[src/rtl/disp_scheduler_if.sv]
// rtl/disp_scheduler_if.sv - requester/display handshake bundle for disp_scheduler
interface disp_scheduler_if;
   logic        reqA;
   logic [15:0] dataA;
   logic        reqB;
   logic [15:0] dataB;
   logic        grantA;
   logic        grantB;
   logic [15:0] dispData;
   logic        scanTick;

   // requester side: drives requests and values, observes grants and display
   modport master (
      output reqA, dataA, reqB, dataB,
      input  grantA, grantB, dispData, scanTick
   );

   // scheduler side
   modport slave (
      input  reqA, dataA, reqB, dataB,
      output grantA, grantB, dispData, scanTick
   );
endinterface

[src/rtl/disp_scheduler.sv]
// rtl/disp_scheduler.sv - two-requester display arbiter with scan prescaler; optional DISP_SCHED_IDLE_BLANK_EN blanks the display in IDLE
module disp_scheduler #(
   parameter int SCAN_DIV   = 50000,
   parameter int HOLD_TICKS = 1000
) (
   input logic             clk,
   input logic             rst,
   disp_scheduler_if.slave bus
);

   localparam int PW = (SCAN_DIV > 1) ? $clog2(SCAN_DIV) : 1;
   localparam int HW = $clog2(HOLD_TICKS + 1);
   localparam logic [PW-1:0] PRESC_LAST = PW'(SCAN_DIV - 1);
   localparam logic [PW-1:0] PRESC_PRE  = PW'(SCAN_DIV - 2);
   localparam logic [HW-1:0] HOLD_MAX   = HW'(HOLD_TICKS);

   typedef enum logic [1:0] {IDLE, GNT_A, GNT_B} state_t;

   state_t        state_q, state_d;
   logic          grant_a_q, grant_b_q;
   logic [15:0]   disp_q, disp_d;
   logic [HW-1:0] hold_q, hold_d;
   logic          last_b_q, last_b_d;
   logic [PW-1:0] presc_q, presc_d;
   logic          tick_q, tick_d;

   // prescaler next value; the tick is registered one count early so it lines up with count == SCAN_DIV-1
   always_comb begin
      presc_d = (presc_q == PRESC_LAST) ? '0 : presc_q + PW'(1);
      tick_d  = (presc_q == PRESC_PRE);
   end

   // free-running prescaler and registered scan strobe
   always_ff @(posedge clk or posedge rst) begin
      if (rst) begin
         presc_q <= '0;
         tick_q  <= 1'b0;
      end else begin
         presc_q <= presc_d;
         tick_q  <= tick_d;
      end
   end

   // arbitration: round robin from IDLE, hand-over on release, preemption only after the hold period
   always_comb begin
      state_d = state_q;
      unique case (state_q)
         IDLE: begin
            if (bus.reqA && bus.reqB) state_d = last_b_q ? GNT_A : GNT_B;
            else if (bus.reqA)        state_d = GNT_A;
            else if (bus.reqB)        state_d = GNT_B;
         end
         GNT_A: begin
            if (!bus.reqA)                             state_d = bus.reqB ? GNT_B : IDLE;
            else if (bus.reqB && (hold_q == HOLD_MAX)) state_d = GNT_B;
         end
         GNT_B: begin
            if (!bus.reqB)                             state_d = bus.reqA ? GNT_A : IDLE;
            else if (bus.reqA && (hold_q == HOLD_MAX)) state_d = GNT_A;
         end
         default: state_d = IDLE;
      endcase
   end

   // next display value, hold counter and round-robin memory derived from the next state
   always_comb begin
      disp_d   = disp_q;
      hold_d   = hold_q;
      last_b_d = last_b_q;
      case (state_d)
         GNT_A: begin
            disp_d   = bus.dataA;
            last_b_d = 1'b0;
         end
         GNT_B: begin
            disp_d   = bus.dataB;
            last_b_d = 1'b1;
         end
         default: begin
`ifdef DISP_SCHED_IDLE_BLANK_EN
            disp_d = 16'hFFFF;
`else
            disp_d = disp_q;
`endif
         end
      endcase
      if (state_d != state_q)
         hold_d = '0;
      else if ((state_q != IDLE) && tick_q && (hold_q != HOLD_MAX))
         hold_d = hold_q + HW'(1);
   end

   // FSM state with registered grant and display outputs
   always_ff @(posedge clk or posedge rst) begin
      if (rst) begin
         state_q   <= IDLE;
         grant_a_q <= 1'b0;
         grant_b_q <= 1'b0;
         disp_q    <= 16'hFFFF;
         hold_q    <= '0;
         last_b_q  <= 1'b1;
      end else begin
         state_q   <= state_d;
         grant_a_q <= (state_d == GNT_A);
         grant_b_q <= (state_d == GNT_B);
         disp_q    <= disp_d;
         hold_q    <= hold_d;
         last_b_q  <= last_b_d;
      end
   end

   assign bus.grantA   = grant_a_q;
   assign bus.grantB   = grant_b_q;
   assign bus.dispData = disp_q;
   assign bus.scanTick = tick_q;

endmodule

[src/flat_wrapper.sv]
// flat-port wrapper written by rule: the top's interface ports become plain ports
module disp_scheduler_flat 
#(
   parameter int SCAN_DIV   = 50000,
   parameter int HOLD_TICKS = 1000
)
  (clk, rst, bus_reqA, bus_dataA, bus_reqB, bus_dataB, bus_grantA, bus_grantB, bus_dispData, bus_scanTick);
  disp_scheduler_if bus_i ();
  input logic clk;
  input logic rst;
  input wire logic [$bits(bus_i.reqA)-1:0] bus_reqA;
  input wire logic [$bits(bus_i.dataA)-1:0] bus_dataA;
  input wire logic [$bits(bus_i.reqB)-1:0] bus_reqB;
  input wire logic [$bits(bus_i.dataB)-1:0] bus_dataB;
  output wire logic [$bits(bus_i.grantA)-1:0] bus_grantA;
  output wire logic [$bits(bus_i.grantB)-1:0] bus_grantB;
  output wire logic [$bits(bus_i.dispData)-1:0] bus_dispData;
  output wire logic [$bits(bus_i.scanTick)-1:0] bus_scanTick;
  assign bus_i.reqA = bus_reqA;
  assign bus_i.dataA = bus_dataA;
  assign bus_i.reqB = bus_reqB;
  assign bus_i.dataB = bus_dataB;
  assign bus_grantA = bus_i.grantA;
  assign bus_grantB = bus_i.grantB;
  assign bus_dispData = bus_i.dispData;
  assign bus_scanTick = bus_i.scanTick;
  disp_scheduler #(.SCAN_DIV(SCAN_DIV), .HOLD_TICKS(HOLD_TICKS)) u_core (.clk(clk), .rst(rst), .bus(bus_i));
endmodule
[config.mk]
export PLATFORM = asap7
export DESIGN_NAME = disp_scheduler_flat
export DESIGN_NICKNAME = d
export VERILOG_FILES = /design/src/rtl/disp_scheduler_if.sv /design/src/rtl/disp_scheduler.sv /design/src/flat_wrapper.sv
export SDC_FILE = /design/constraint.sdc
export NUM_CORES = 1
export LEC_CHECK = 0
export ABC_AREA = 1
export BUFFER_PORTS_ARGS = -buffer_cell BUFx2_ASAP7_75t_R
export CAP_MARGIN = 5
export CORE_UTILIZATION = 45
export CORNER = TC
export CTS_BUF_LIST = BUFx16f_ASAP7_75t_R
export DETAILED_ROUTE_END_ITERATION = 6
export GPL_ROUTABILITY_DRIVEN = 0
export PLACE_DENSITY = 0.78
export SYNTH_ARGS = -nofsm -noshare
export SYNTH_HDL_FRONTEND = slang
export SYNTH_SLANG_ARGS = --single-unit
[constraint.sdc]
# times in ps, capacitances in fF
create_clock -name clk -period 780 [get_ports clk]
set_input_delay 39 -clock clk [delete_from_list [all_inputs] [get_ports clk]]
set_output_delay 39 -clock clk [all_outputs]
set_load 2 [all_outputs]
# ---- Word level (Yosys, flattened, before mapping)
# Cells that the tools add are included.
dict set report word_totals {
  reg_bits 48
  latch_bits 0
  ramBits 0
  rom_bits 0
  in_bits 36
  out_inout_bits 19
  wordCells 44
  n_memories 0
}
dict set report classes {
  n_addsub 2
  mul 0
  n_div 0
  order_cmp 0
  n_eq_ne 9
  n_shift 0
  mux 16
  bitwise 0
  n_reduce_logical 9
}
# cell n
set op_table {}
lappend op_table {{$eq A16 B16 Y1 const B} 2}
lappend op_table {{$pmux W16 S2} 1}
lappend op_table {{$mux W10} 2}
lappend op_table {{$mux W2} 9}
lappend op_table {{$add A16 B1 Y16 const B} 1}
lappend op_table {{$mux W16} 1}
lappend op_table {{$add A10 B1 Y10 const B} 1}
lappend op_table {{$eq A10 B10 Y1 const B} 1}
lappend op_table {{$ne A10 B10 Y1 const B} 1}
lappend op_table {{$pmux W2 S3} 1}
lappend op_table {{$reduce_bool A2 Y1} 3}
lappend op_table {{$logic_and A1 B1 Y1} 5}
lappend op_table {{$eq A2 B1 Y1 const B} 2}
lappend op_table {{$eq A2 B2 Y1 const B} 2}
lappend op_table {{$logic_not A2 Y1} 1}
lappend op_table {{$ne A2 B2 Y1} 1}
lappend op_table {{$pmux W1 S2} 1}
lappend op_table {{$mux W1} 1}

# ---- Logic depth before layout (Yosys ltp)
# Gate-level depths: netlist (run 1).
dict set report logic_depth {
  ltp_word 7
  ltp_mapped 12
}

# ---- Worst setup path before layout (run 1)
# No wires, ideal clock.
dict set report synth_path {
  kind {reg-to-reg}
  from {register u_core.hold_q[0]}
  to {register u_core.hold_q[5]}
  setup_ps 27.4
  arrival_ps 293.0
  required_time_ps 752.6
  path_slack_ps 459.6
  path_stages_with_launch 10
  n_path_buf 1
  cell_sequence {DFFASRHQNx1 AND2x4 NAND3x2 NOR2x2 NAND2x2 AOI21x1 NOR2x2 AOI21x1 BUFx5 NOR3x2}
}
dict set report synth_between {
  elab_chain_len 7
}
# item line_no
set synth_rtl {}
lappend synth_rtl {{from (decl)} disp_scheduler.sv:22} ;# logic [HW-1:0] hold_q, hold_d;
lappend synth_rtl {{from (signal assigned)} disp_scheduler.sv:107} ;# hold_q <= hold_d;
lappend synth_rtl {{$eq A10 B10 Y1} {disp_scheduler.sv:55, disp_scheduler.sv:59}}
lappend synth_rtl {{$logic_and A1 B1 Y1 (on tied branches)} {disp_scheduler.sv:59, disp_scheduler.sv:55}}
lappend synth_rtl {{$mux W2 (on tied branches)} {disp_scheduler.sv:59, disp_scheduler.sv:55}}
lappend synth_rtl {{$mux W2 (on tied branches)} {disp_scheduler.sv:58, disp_scheduler.sv:54}}
lappend synth_rtl {{$pmux W2 S3} disp_scheduler.sv:47} ;# unique case (state_q)
lappend synth_rtl {{$ne A2 B2 Y1} disp_scheduler.sv:87} ;# if (state_d != state_q)
lappend synth_rtl {{$mux W10 / $reduce_bool A2 Y1 (equally long branches)} --}
# Several ways; a longest one is shown, not always the timed one. The select of a mux whose other input is x is not followed.
# A chain may end at the register's enable or synchronous reset.

# ---- Worst setup path in the final report (run 1)
# Ends and elaborated chain as after synthesis.

==> results of run 1 <==
## how the worst min path moves through the flow
stage                                         end
2_1_floorplan         u_core.presc_q[0]$_DFF_PP0_
3_3_place_gp          u_core.presc_q[0]$_DFF_PP0_
3_5_place_dp          u_core.presc_q[0]$_DFF_PP0_
4_1_cts        u_core.bus.dispData[5]$_DFFE_PP1P_
5_1_grt        u_core.bus.dispData[8]$_DFFE_PP1P_
6_report       u_core.bus.dispData[7]$_DFFE_PP1P_
## area by class of cell
cell class	instances	area, um2
well taps	74	2.16
clock inverters	3	0.160
inverters	70	3.37
flip-flops and latches	46	17.4
fillers	510	46.3
tie cells	46	2.01
clock buffers	5	1.60
multi-input cells	206	25.4
repair buffers	55	4.14
## kinds of logic (layout without fill, tap and decap cells)
| logic type | count (synthesis) | in the layout | share of synthesized area |
|---|---|---|---|
| AOI/OAI and AO/OA | 57 | 57 | 0.131 |
| xor gates and xnor gates | 14 | 14 | 0.0472 |
| buffers and inverters | 79 | 133 | 0.100 |
| DFF | 46 | 46 | 0.366 |
| other | 1 | 46 | 0.000919 |
| and+or+nand+nor | 135 | 135 | 0.355 |
## per-stage QoR
stage,std cells,instance area (um2),utilization
after detailed placement,497,54.5,0.531
final,505,56.2,0.549
after global placement,496,54.3,0.529
after global routing,505,56.2,0.549
after CTS,505,56.2,0.549
after floorplan,377,49.6,-
## cells in the final DEF (no fill, tap or decap), drive strengths merged
cell / n
AND2: 5
AND3: 7
AND4: 4
AO21: 5
AOI21: 7
BUF: 60
DFFASRHQN: 46
INV: 73
NAND2: 25
NAND3: 22
NOR2: 54
NOR3: 14
OA21: 19
OAI21: 26
OR2: 1
OR3: 3
TIEHI: 46
XNOR2: 1
XOR2: 13
## power by group through the flow
stage | clock (mW) | combinational, mW | sequential, mW
2_1_floorplan | 0 | 0.202 | 0.0818
3_3_place_gp | 0 | 0.207 | 0.0838
4_1_cts | 0.0725 | 0.215 | 0.0832
5_1_grt | 0.0747 | 0.225 | 0.0839
6_report | 0.0714 | 0.214 | 0.0831
3_5_place_dp | 0 | 0.214 | 0.0842
## metal layers
metal | up-vias | share of wire | GRT usage
M3 | 127 | 0.53 | 0.140
M7 | - | 0 | 0
M1 | 1165 | - | -
M4 | 39 | 0.065 | 0.0186
M2 | 1592 | 0.36 | 0.143
M6 | 0 | 0 | 0
M5 | 0 | 0.046 | 0.0291
## state kept, by name (all words and copies together) (netlist names)
signal	count
u_core.last_b_q	1
u_core.bus.dispData	16
u_core.presc_q	16
u_core.bus.grantB	1
u_core.bus.scanTick	1
u_core.state_q	1
u_core.hold_q	10
## worst reg2reg max path, stage delays in order (launching register included)
cell and delay (ps):
DFFASRHQNx1 77, AND2x4 34, NAND3x2 25, NOR2x2 22
NAND2x2 16, AOI21x1 16, NOR2x2 61, AOI21x1 82
BUFx10 58, NOR3x2 16
==> flow_metrics.py, run 1 <==
metrics = {
    "status": {
        "status": "finished, final reports clean",
    },
    "yosys": {
        "synthesis.area_um2": 47.6,
        "ys_async_sr_fraction": 1.00,
        "synth_common_cells": "INVx1 (63), DFFASRHQNx1 (46), NOR2x1 (46)",
        "synthTopCellsByArea": "DFFASRHQNx1 (37%), NOR2x1 (8.5%), NAND3x1 (7.1%), NOR3x2 (6.7%), OAI21x1 (6.4%)",
        "yosysUniqueCellTypes": 33,
        "synthCells": 332,
        "ys_seq_elements": 46,
        "synth_top_area_frac": 0.366,
        "post-synth-top-count-cell": "INVx1",
        "yosysSeqAreaShare": 0.366,
        "yosysWarnings": 1,
        "synth_area_leader_cell": "DFFASRHQNx1",
        "synthFlopType": "DFFASRHQNx1",
        "synth.avg_cell_area_um2": 0.143,
    },
    "critical_path": {
        "worstSetupStartpoint": "u_core.hold_q[0]$_DFFE_PP0P_",
        "crit_arrival_ps": 448,
        "crit_type": "register to register",
        "crit_required_ps": 800,
        "rr_startpoint": "u_core.hold_q[0]$_DFFE_PP0P_",
        "crit_buf_inv": 1,
        "worst_setup_path_start_kind": "register",
        "r2r_end": "u_core.hold_q[5]$_DFFE_PP0P_",
        "end_kind": "register",
        "crit_end": "u_core.hold_q[5]$_DFFE_PP0P_",
        "crit_chain": "AND2x4 -> NAND3x2 -> NOR2x2 -> NAND2x2 -> AOI21x1 -> NOR2x2 -> AOI21x1 -> BUFx10 -> NOR3x2",
        "cpPeakStageDelay_ps": 78,
        "cp_top_family": "simple AND/OR/NAND/NOR gates",
        "ff2ff_path_depth": 9,
        "regToRegSetupSlack_ps": 352,
        "cp_slowest_cell": "AOI21x1",
        "crit_fanout": 19,
        "path_depth": 9,
    },
    "timing": {
        "grt_setup_unrepaired": "false",
        "setup_viol": 0,
        "fmax_ghz": 2.34,
        "tns_ps": 0,
        "slew_headroom": 0.293,
        "post-route-min-period_ps": 428,
        "whs_ps": 33.1,
        "tightestPinTransition_ps": 226,
        "period_share": 0.549,
        "final.setup.worst_slack_ps": 352,
        "finalMaxSlewViolations": 0,
        "skew_ps": 4.00,
        "hold_viol_final": 0,
    },
    "clock_network": {
        "hold_buffers": 0,
        "cts_tree": "built",
        "ctsResizeCount": 0,
        "path_clk_slew_ps": 13,
        "postCtsSetupRepairBufs": 0,
        "clkSinkCount": 46,
        "clockBufferDepth": 2,
        "clock_latency_ps": 42,
        "h-tree-depth": 2,
        "cts_buffers": 5,
        "root_buffer": "BUFx16f",
    },
    "grt": {
        "grt_usage": 0.0675,
        "grt_max_degree": 47,
        "grt_pass1_vias": 3001,
        "overflow": 0,
        "grt_pass1_wl_um": 1340,
    },
    "die": {
        "die_w_um": 12.3,
        "die-area_um2": 151,
        "rows": 37,
        "io_pins": 55,
        "start_util": 0.465,
        "die_h_um": 12.3,
        "coreArea_um2": 102,
    },
    "power": {
        "seqPwrFrac": 0.226,
        "fin_total_pwr_uw": 368,
        "p_int_uw": 187,
        "pwr-share-clk": 0.194,
        "p_comb_frac": 0.580,
        "power_density_nw_per_um2": 6550,
        "p_leak_nw": 37.9,
        "switching_power_uw": 181,
        "ir_drop_mv": 4.58,
        "switching_share": 0.492,
    },
    "layout": {
        "final_nets": 466,
        "antennaDiodeCount": 0,
        "drive_gt1_frac": 0.311,
        "syn_to_final_growth_pct": 18.1,
    },
    "route": {
        "final_antenna_net_count": 0,
        "drcViolationCount": 0,
        "drt_pass1_iterations": 3,
        "m2_length_um": 275,
        "routed_wl_um": 764,
        "wl_m4_um": 50,
        "dr_total_vias": 2923,
        "drt_iter0_drc": 23,
        "vias_per_cell": 5.79,
        "wl_m3_um": 402,
        "wl_per_cell_um": 1.51,
    },
    "worst_hold_path": {
        "min_from": "bus_dataB[7]",
        "holdPathStages": 4,
        "hp-class": "primary input to register",
    },
    "place": {
        "post-place-ws_ps": 352,
        "hpwlAfterDp_um": 588,
        "port_buffers": 54,
    },
    "flow_run": {
        "cap_violations": 0,
    },
}
Power figures use the tool's default switching activity.
==> run 2, diff against run 1 <==
PLACE_DENSITY = 0.8   (was 0.78)
clock period = 370 ps   (was 780 ps; I/O delays follow)
==> run 2 against run 1 <==
Against the previous run: final cell count increased by 1.2%; critical path depth grew 1; fmax increased by 27%; sequential cell count unchanged; register-to-register slack got worse by 320 ps; global-route usage down 0.25 points; routed wire length is 0.65% lower; critical path type unchanged; die area unchanged; total power is 110% higher; combinational power increased by 110%.
==> flow_metrics.py, run 2 (synthesized netlist as in run 1, its figures left out) <==
metrics = {
    "die": {
        "die_h_um": 12.3,
        "die_w_um": 12.3,
        "die-area_um2": 151,
        "coreArea_um2": 102,
        "start_util": 0.465,
        "rows": 37,
        "io_pins": 55,
    },
    "route": {
        "drt_pass1_iterations": 2,
        "routed_wl_um": 759,
        "wl_per_cell_um": 1.49,
        "vias_per_cell": 5.81,
        "final_antenna_net_count": 0,
        "dr_total_vias": 2971,
        "drcViolationCount": 0,
        "drt_iter0_drc": 37,
    },
    "power": {
        "power_density_nw_per_um2": 13800,
        "ir_drop_mv": 6.80,
        "p_leak_nw": 38.6,
    },
    "place": {
        "dpl.cell_count": 503,
        "hpwlAfterDp_um": 589,
        "post-place-ws_ps": 35.4,
        "port_buffers": 54,
    },
    "clock_network": {
        "clockBufferDepth": 2,
        "clkSinkCount": 46,
        "postCtsSetupRepairBufs": 0,
        "root_buffer": "BUFx16f",
        "clock_latency_ps": 41,
        "ctsResizeCount": 0,
        "cts_buffers": 5,
        "h-tree-depth": 2,
        "cts_tree": "built",
        "path_clk_slew_ps": 11,
        "hold_buffers": 0,
    },
    "critical_path": {
        "cpPeakStageDelay_ps": 73,
        "crit_type": "register to register",
        "crit_top_cell": "NAND2x1",
        "end_kind": "register",
        "path_depth": 10,
        "crit_fanout": 5,
        "crit_buf_inv": 1,
        "ff2ff_path_depth": 10,
        "cp_top_family": "simple AND/OR/NAND/NOR gates",
        "crit_end": "u_core.presc_q[12]$_DFF_PP0_",
        "worst_setup_path_start_kind": "register",
        "r2r_end": "u_core.presc_q[12]$_DFF_PP0_",
        "crit_chain": "NOR2x2 -> AND2x2 -> NAND2x1 -> INVx1 -> NAND2x1 -> NOR3x1 -> NAND2x1 -> NOR2x1 -> AND2x2 -> NOR2x1",
        "regToRegSetupSlack_ps": 34,
        "rr_startpoint": "u_core.presc_q[0]$_DFF_PP0_",
        "crit_arrival_ps": 358,
        "worstSetupStartpoint": "u_core.presc_q[0]$_DFF_PP0_",
        "cp_slowest_cell": "DFFASRHQNx1",
        "crit_required_ps": 392,
    },
    "worst_hold_path": {
        "hp-class": "primary input to async pin",
    },
    "timing": {
        "finalMaxSlewViolations": 0,
        "skew_ps": 2.78,
        "grt_setup_unrepaired": "false",
        "final.setup.worst_slack_ps": 33.8,
        "post-route-min-period_ps": 336,
        "hold_viol_final": 0,
        "slew_headroom": 0.488,
        "setup_viol": 0,
        "fmax_ghz": 2.97,
        "period_share": 0.909,
        "tns_ps": 0,
        "tightestPinTransition_ps": 164,
    },
    "layout": {
        "antennaDiodeCount": 0,
        "drive_gt1_frac": 0.323,
        "syn_to_final_growth_pct": 19.2,
        "layout.cells.most_common_list": "INVx1 (62), BUFx2 (54), NOR2x1 (46), DFFASRHQNx1 (46), TIEHIx1 (46)",
        "stdcell_count": 511,
        "final_nets": 472,
        "layout_commonest_cell": "INVx1",
    },
    "grt": {
        "grt_pass1_vias": 2949,
        "grt_usage": 0.0650,
        "overflow": 0,
        "grt_max_degree": 31,
        "grt_pass1_wl_um": 1290,
    },
    "status": {
        "status": "finished, final reports clean",
    },
    "flow_run": {
        "cap_violations": 0,
    },
}
[run 2: worst min path at each step]
stage	startpoint	end	slack, ps	cells past startpoint
3_3_place_gp	bus_dataB[9]	u_core.bus.dispData[9]$_DFFE_PP1P_	57	4
3_5_place_dp	bus_dataB[12]	u_core.bus.dispData[12]$_DFFE_PP1P_	58	4
5_1_grt	bus_dataB[1]	u_core.bus.dispData[1]$_DFFE_PP1P_	13	4
2_1_floorplan	bus_dataB[10]	u_core.bus.dispData[10]$_DFFE_PP1P_	40	3
6_report	rst	u_core.presc_q[6]$_DFF_PP0_	13	2
4_1_cts	bus_dataB[4]	u_core.bus.dispData[4]$_DFFE_PP1P_	12	4
[run 2: report_power, final]
part	total (mW)	internal, mW	switching [mW]	leakage [nW]
logic	0.456	0.145	0.312	28.6
registers	0.175	0.159	0.0166	7.27
clock network	0.154	0.0960	0.0582	2.76
[run 2: worst register-to-register path: stages, from the launching register on]
cell and delay [ps]:
DFFASRHQNx1 73, NOR2x2 29, AND2x2 28, NAND2x1 19
INVx1 14, NAND2x1 19, NOR3x1 29, NAND2x1 36
NOR2x1 31, AND2x2 30, NOR2x1 11
[run 2: layout make-up]
| type | count | area (um2) |
|---|---|---|
| tie cells | 46 | 2.01 |
| inverters | 70 | 3.37 |
| well taps | 74 | 2.16 |
| flip-flops and latches | 46 | 17.4 |
| multi-input cells | 206 | 25.4 |
| repair buffers | 61 | 4.61 |
| clock inverters | 3 | 0.204 |
| clock buffers | 5 | 1.60 |
| fillers | 481 | 45.8 |
[run 2: layer usage]
metal	routed length [um]	share of wire	global-route usage
M3	377	0.50	0.130
M7	0	0	0
M2	276	0.36	0.141
M4	60	0.079	0.0165
M6	0	0	0
M5	43	0.057	0.0324
[run 2: stage by stage]
step	hold slack [ps]	area, um2	power [mW]	utilization
after floorplan	39.6	49.6	0.598	-
after global placement	57.3	54.9	0.630	0.536
after detailed placement	58.0	54.9	0.635	0.536
after CTS	11.8	56.7	0.791	0.554
after global routing	12.7	56.7	0.815	0.554
final	12.9	56.7	0.786	0.554
==> run 3, diff against run 2 <==
PLACE_DENSITY = default   (was 0.8)
PLACE_DENSITY_LB_ADDON = 0.3   (was default)
==> run 3 against run 2 <==
Against the previous run: highest routed layer unchanged; count of clock-buffer cells in the layout is the same; non-clock buffer count stayed put; total power down 0.84%; final cell count stayed put; critical path depth unchanged; clock skew up 0.45 ps; worst hold slack worse by 2.3 ps; first-iteration DRC count is 35% higher; sequential cell count unchanged; combinational power down 0.9%; clock power about the same; worst setup slack better by 2.0 ps.
==> flow_metrics.py, run 3 (synthesized netlist as in run 1, its figures left out) <==
metrics = {
    "die": {
        "coreArea_um2": 102,
        "start_util": 0.465,
        "die-area_um2": 151,
        "io_pins": 55,
        "rows": 37,
        "die_h_um": 12.3,
        "die_w_um": 12.3,
    },
    "critical_path": {
        "end_kind": "register",
        "worst_setup_path_start_kind": "register",
        "crit_arrival_ps": 357,
        "crit_type": "register to register",
        "crit_fanout": 5,
        "crit_required_ps": 393,
    },
    "flow_run": {
        "cap_violations": 0,
    },
    "grt": {
        "grt_usage": 0.0662,
        "grt_pass1_vias": 2975,
        "overflow": 0,
        "grt_pass1_wl_um": 1320,
        "grt_max_degree": 31,
    },
    "clock_network": {
        "cts_buffers": 5,
        "cts_tree": "built",
        "clockBufferDepth": 2,
        "hold_buffers": 0,
        "clkSinkCount": 46,
        "h-tree-depth": 2,
        "postCtsSetupRepairBufs": 0,
        "root_buffer": "BUFx16f",
        "clock_latency_ps": 42,
        "ctsResizeCount": 0,
        "path_clk_slew_ps": 11,
    },
    "power": {
        "p_int_uw": 395,
        "power_density_nw_per_um2": 13700,
        "pwr-share-clk": 0.195,
        "switching_share": 0.493,
        "p_leak_nw": 38.7,
        "switching_power_uw": 384,
        "seqPwrFrac": 0.225,
        "fin_total_pwr_uw": 779,
        "ir_drop_mv": 9.34,
        "p_comb_frac": 0.580,
    },
    "route": {
        "wl_per_cell_um": 1.48,
        "m2_length_um": 305,
        "drcViolationCount": 0,
        "routed_wl_um": 757,
        "drt_iter0_drc": 50,
        "final_antenna_net_count": 0,
        "wl_m4_um": 43,
        "dr_total_vias": 2988,
        "vias_per_cell": 5.85,
        "wl_m3_um": 368,
        "drt_pass1_iterations": 3,
    },
    "timing": {
        "hold_viol_final": 0,
        "setup_viol": 0,
        "tightestPinTransition_ps": 165,
        "post-route-min-period_ps": 334,
        "tns_ps": 0,
        "whs_ps": 10.6,
        "finalMaxSlewViolations": 0,
        "slew_headroom": 0.485,
        "grt_setup_unrepaired": "false",
        "period_share": 0.903,
        "fmax_ghz": 2.99,
        "skew_ps": 3.24,
    },
    "layout": {
        "final_nets": 472,
        "antennaDiodeCount": 0,
        "layout_commonest_cell": "INVx1",
        "drive_gt1_frac": 0.320,
        "layout.cells.most_common_list": "INVx1 (63), BUFx2 (54), NOR2x1 (46), DFFASRHQNx1 (46), TIEHIx1 (46)",
        "fill_cells": 554,
        "syn_to_final_growth_pct": 19.1,
    },
    "status": {
        "status": "finished, final reports clean",
    },
    "place": {
        "hpwlAfterDp_um": 587,
        "port_buffers": 54,
    },
    "worst_hold_path": {
        "hp-class": "primary input to async pin",
    },
}
run 3: cell types whose count changed in the layout (fill, tap and decap cells not counted):
cell | before | now
INVx4 | 2 | 1
INVx1 | 62 | 63
run 3: final timing paths:
path                                                 endpoint  depth (start not counted)  slack (ps)                        start
setup / recovery                 u_core.presc_q[12]$_DFF_PP0_                         10          36  u_core.presc_q[0]$_DFF_PP0_
hold / removal                   u_core.hold_q[1]$_DFFE_PP0P_                          2          11                          rst
setup reg to reg                 u_core.presc_q[12]$_DFF_PP0_                         10          36  u_core.presc_q[0]$_DFF_PP0_
hold reg to reg                   u_core.presc_q[0]$_DFF_PP0_                          0          63  u_core.presc_q[0]$_DFF_PP0_
max in group asynchronous         u_core.presc_q[9]$_DFF_PP0_                          3         265                          rst
min in group clk           u_core.bus.dispData[4]$_DFFE_PP1P_                          4          13                 bus_dataB[4]
run 3: routing by layer:
metal	share of wire	GRT usage	up-vias
M4	0.057	0.0162	42
M6	0	0	0
M5	0.053	0.0278	0
M1	-	-	1180
M3	0.49	0.129	128
M2	0.40	0.153	1638
M7	0	0	-
run 3: through the flow:
step           area, um2  instances  setup WS [ps]   util
2_1_floorplan       49.6        377           49.7      -
3_3_place_gp        54.9        503           41.6  0.536
3_5_place_dp        54.9        503           36.6  0.536
4_1_cts             56.7        511           35.8  0.553
5_1_grt             56.7        511           21.3  0.553
6_report            56.7        511           35.8  0.553
run 3: layout make-up:
class	instances	area, um2	share of cell area
Sequential cell	46	17.4	0.308
Tap cell	74	2.16	0.0381
Clock buffer	5	1.60	0.0283
Inverter	70	3.37	0.0594
Timing Repair Buffer	61	4.61	0.0813
Clock inverter	3	0.160	0.00283
Multi-Input combinational cell	206	25.4	0.447
Tie cell	46	2.01	0.0355
run 3: power groups by stage:
stage	registers (mW)	logic (mW)	clock network [mW]
4_1_cts	0.175	0.456	0.154
6_report	0.175	0.452	0.152
3_3_place_gp	0.177	0.453	0
2_1_floorplan	0.172	0.425	0
5_1_grt	0.177	0.476	0.157
3_5_place_dp	0.177	0.456	0
run 3: critical path, cell delays in order (launching register included):
cell,delay (ps)
DFFASRHQNx1,74
NOR2x2,28
AND2x2,28
NAND2x1,19
INVx1,14
NAND2x1,19
NOR3x1,28
NAND2x1,36
NOR2x1,30
AND2x2,29
NOR2x1,10
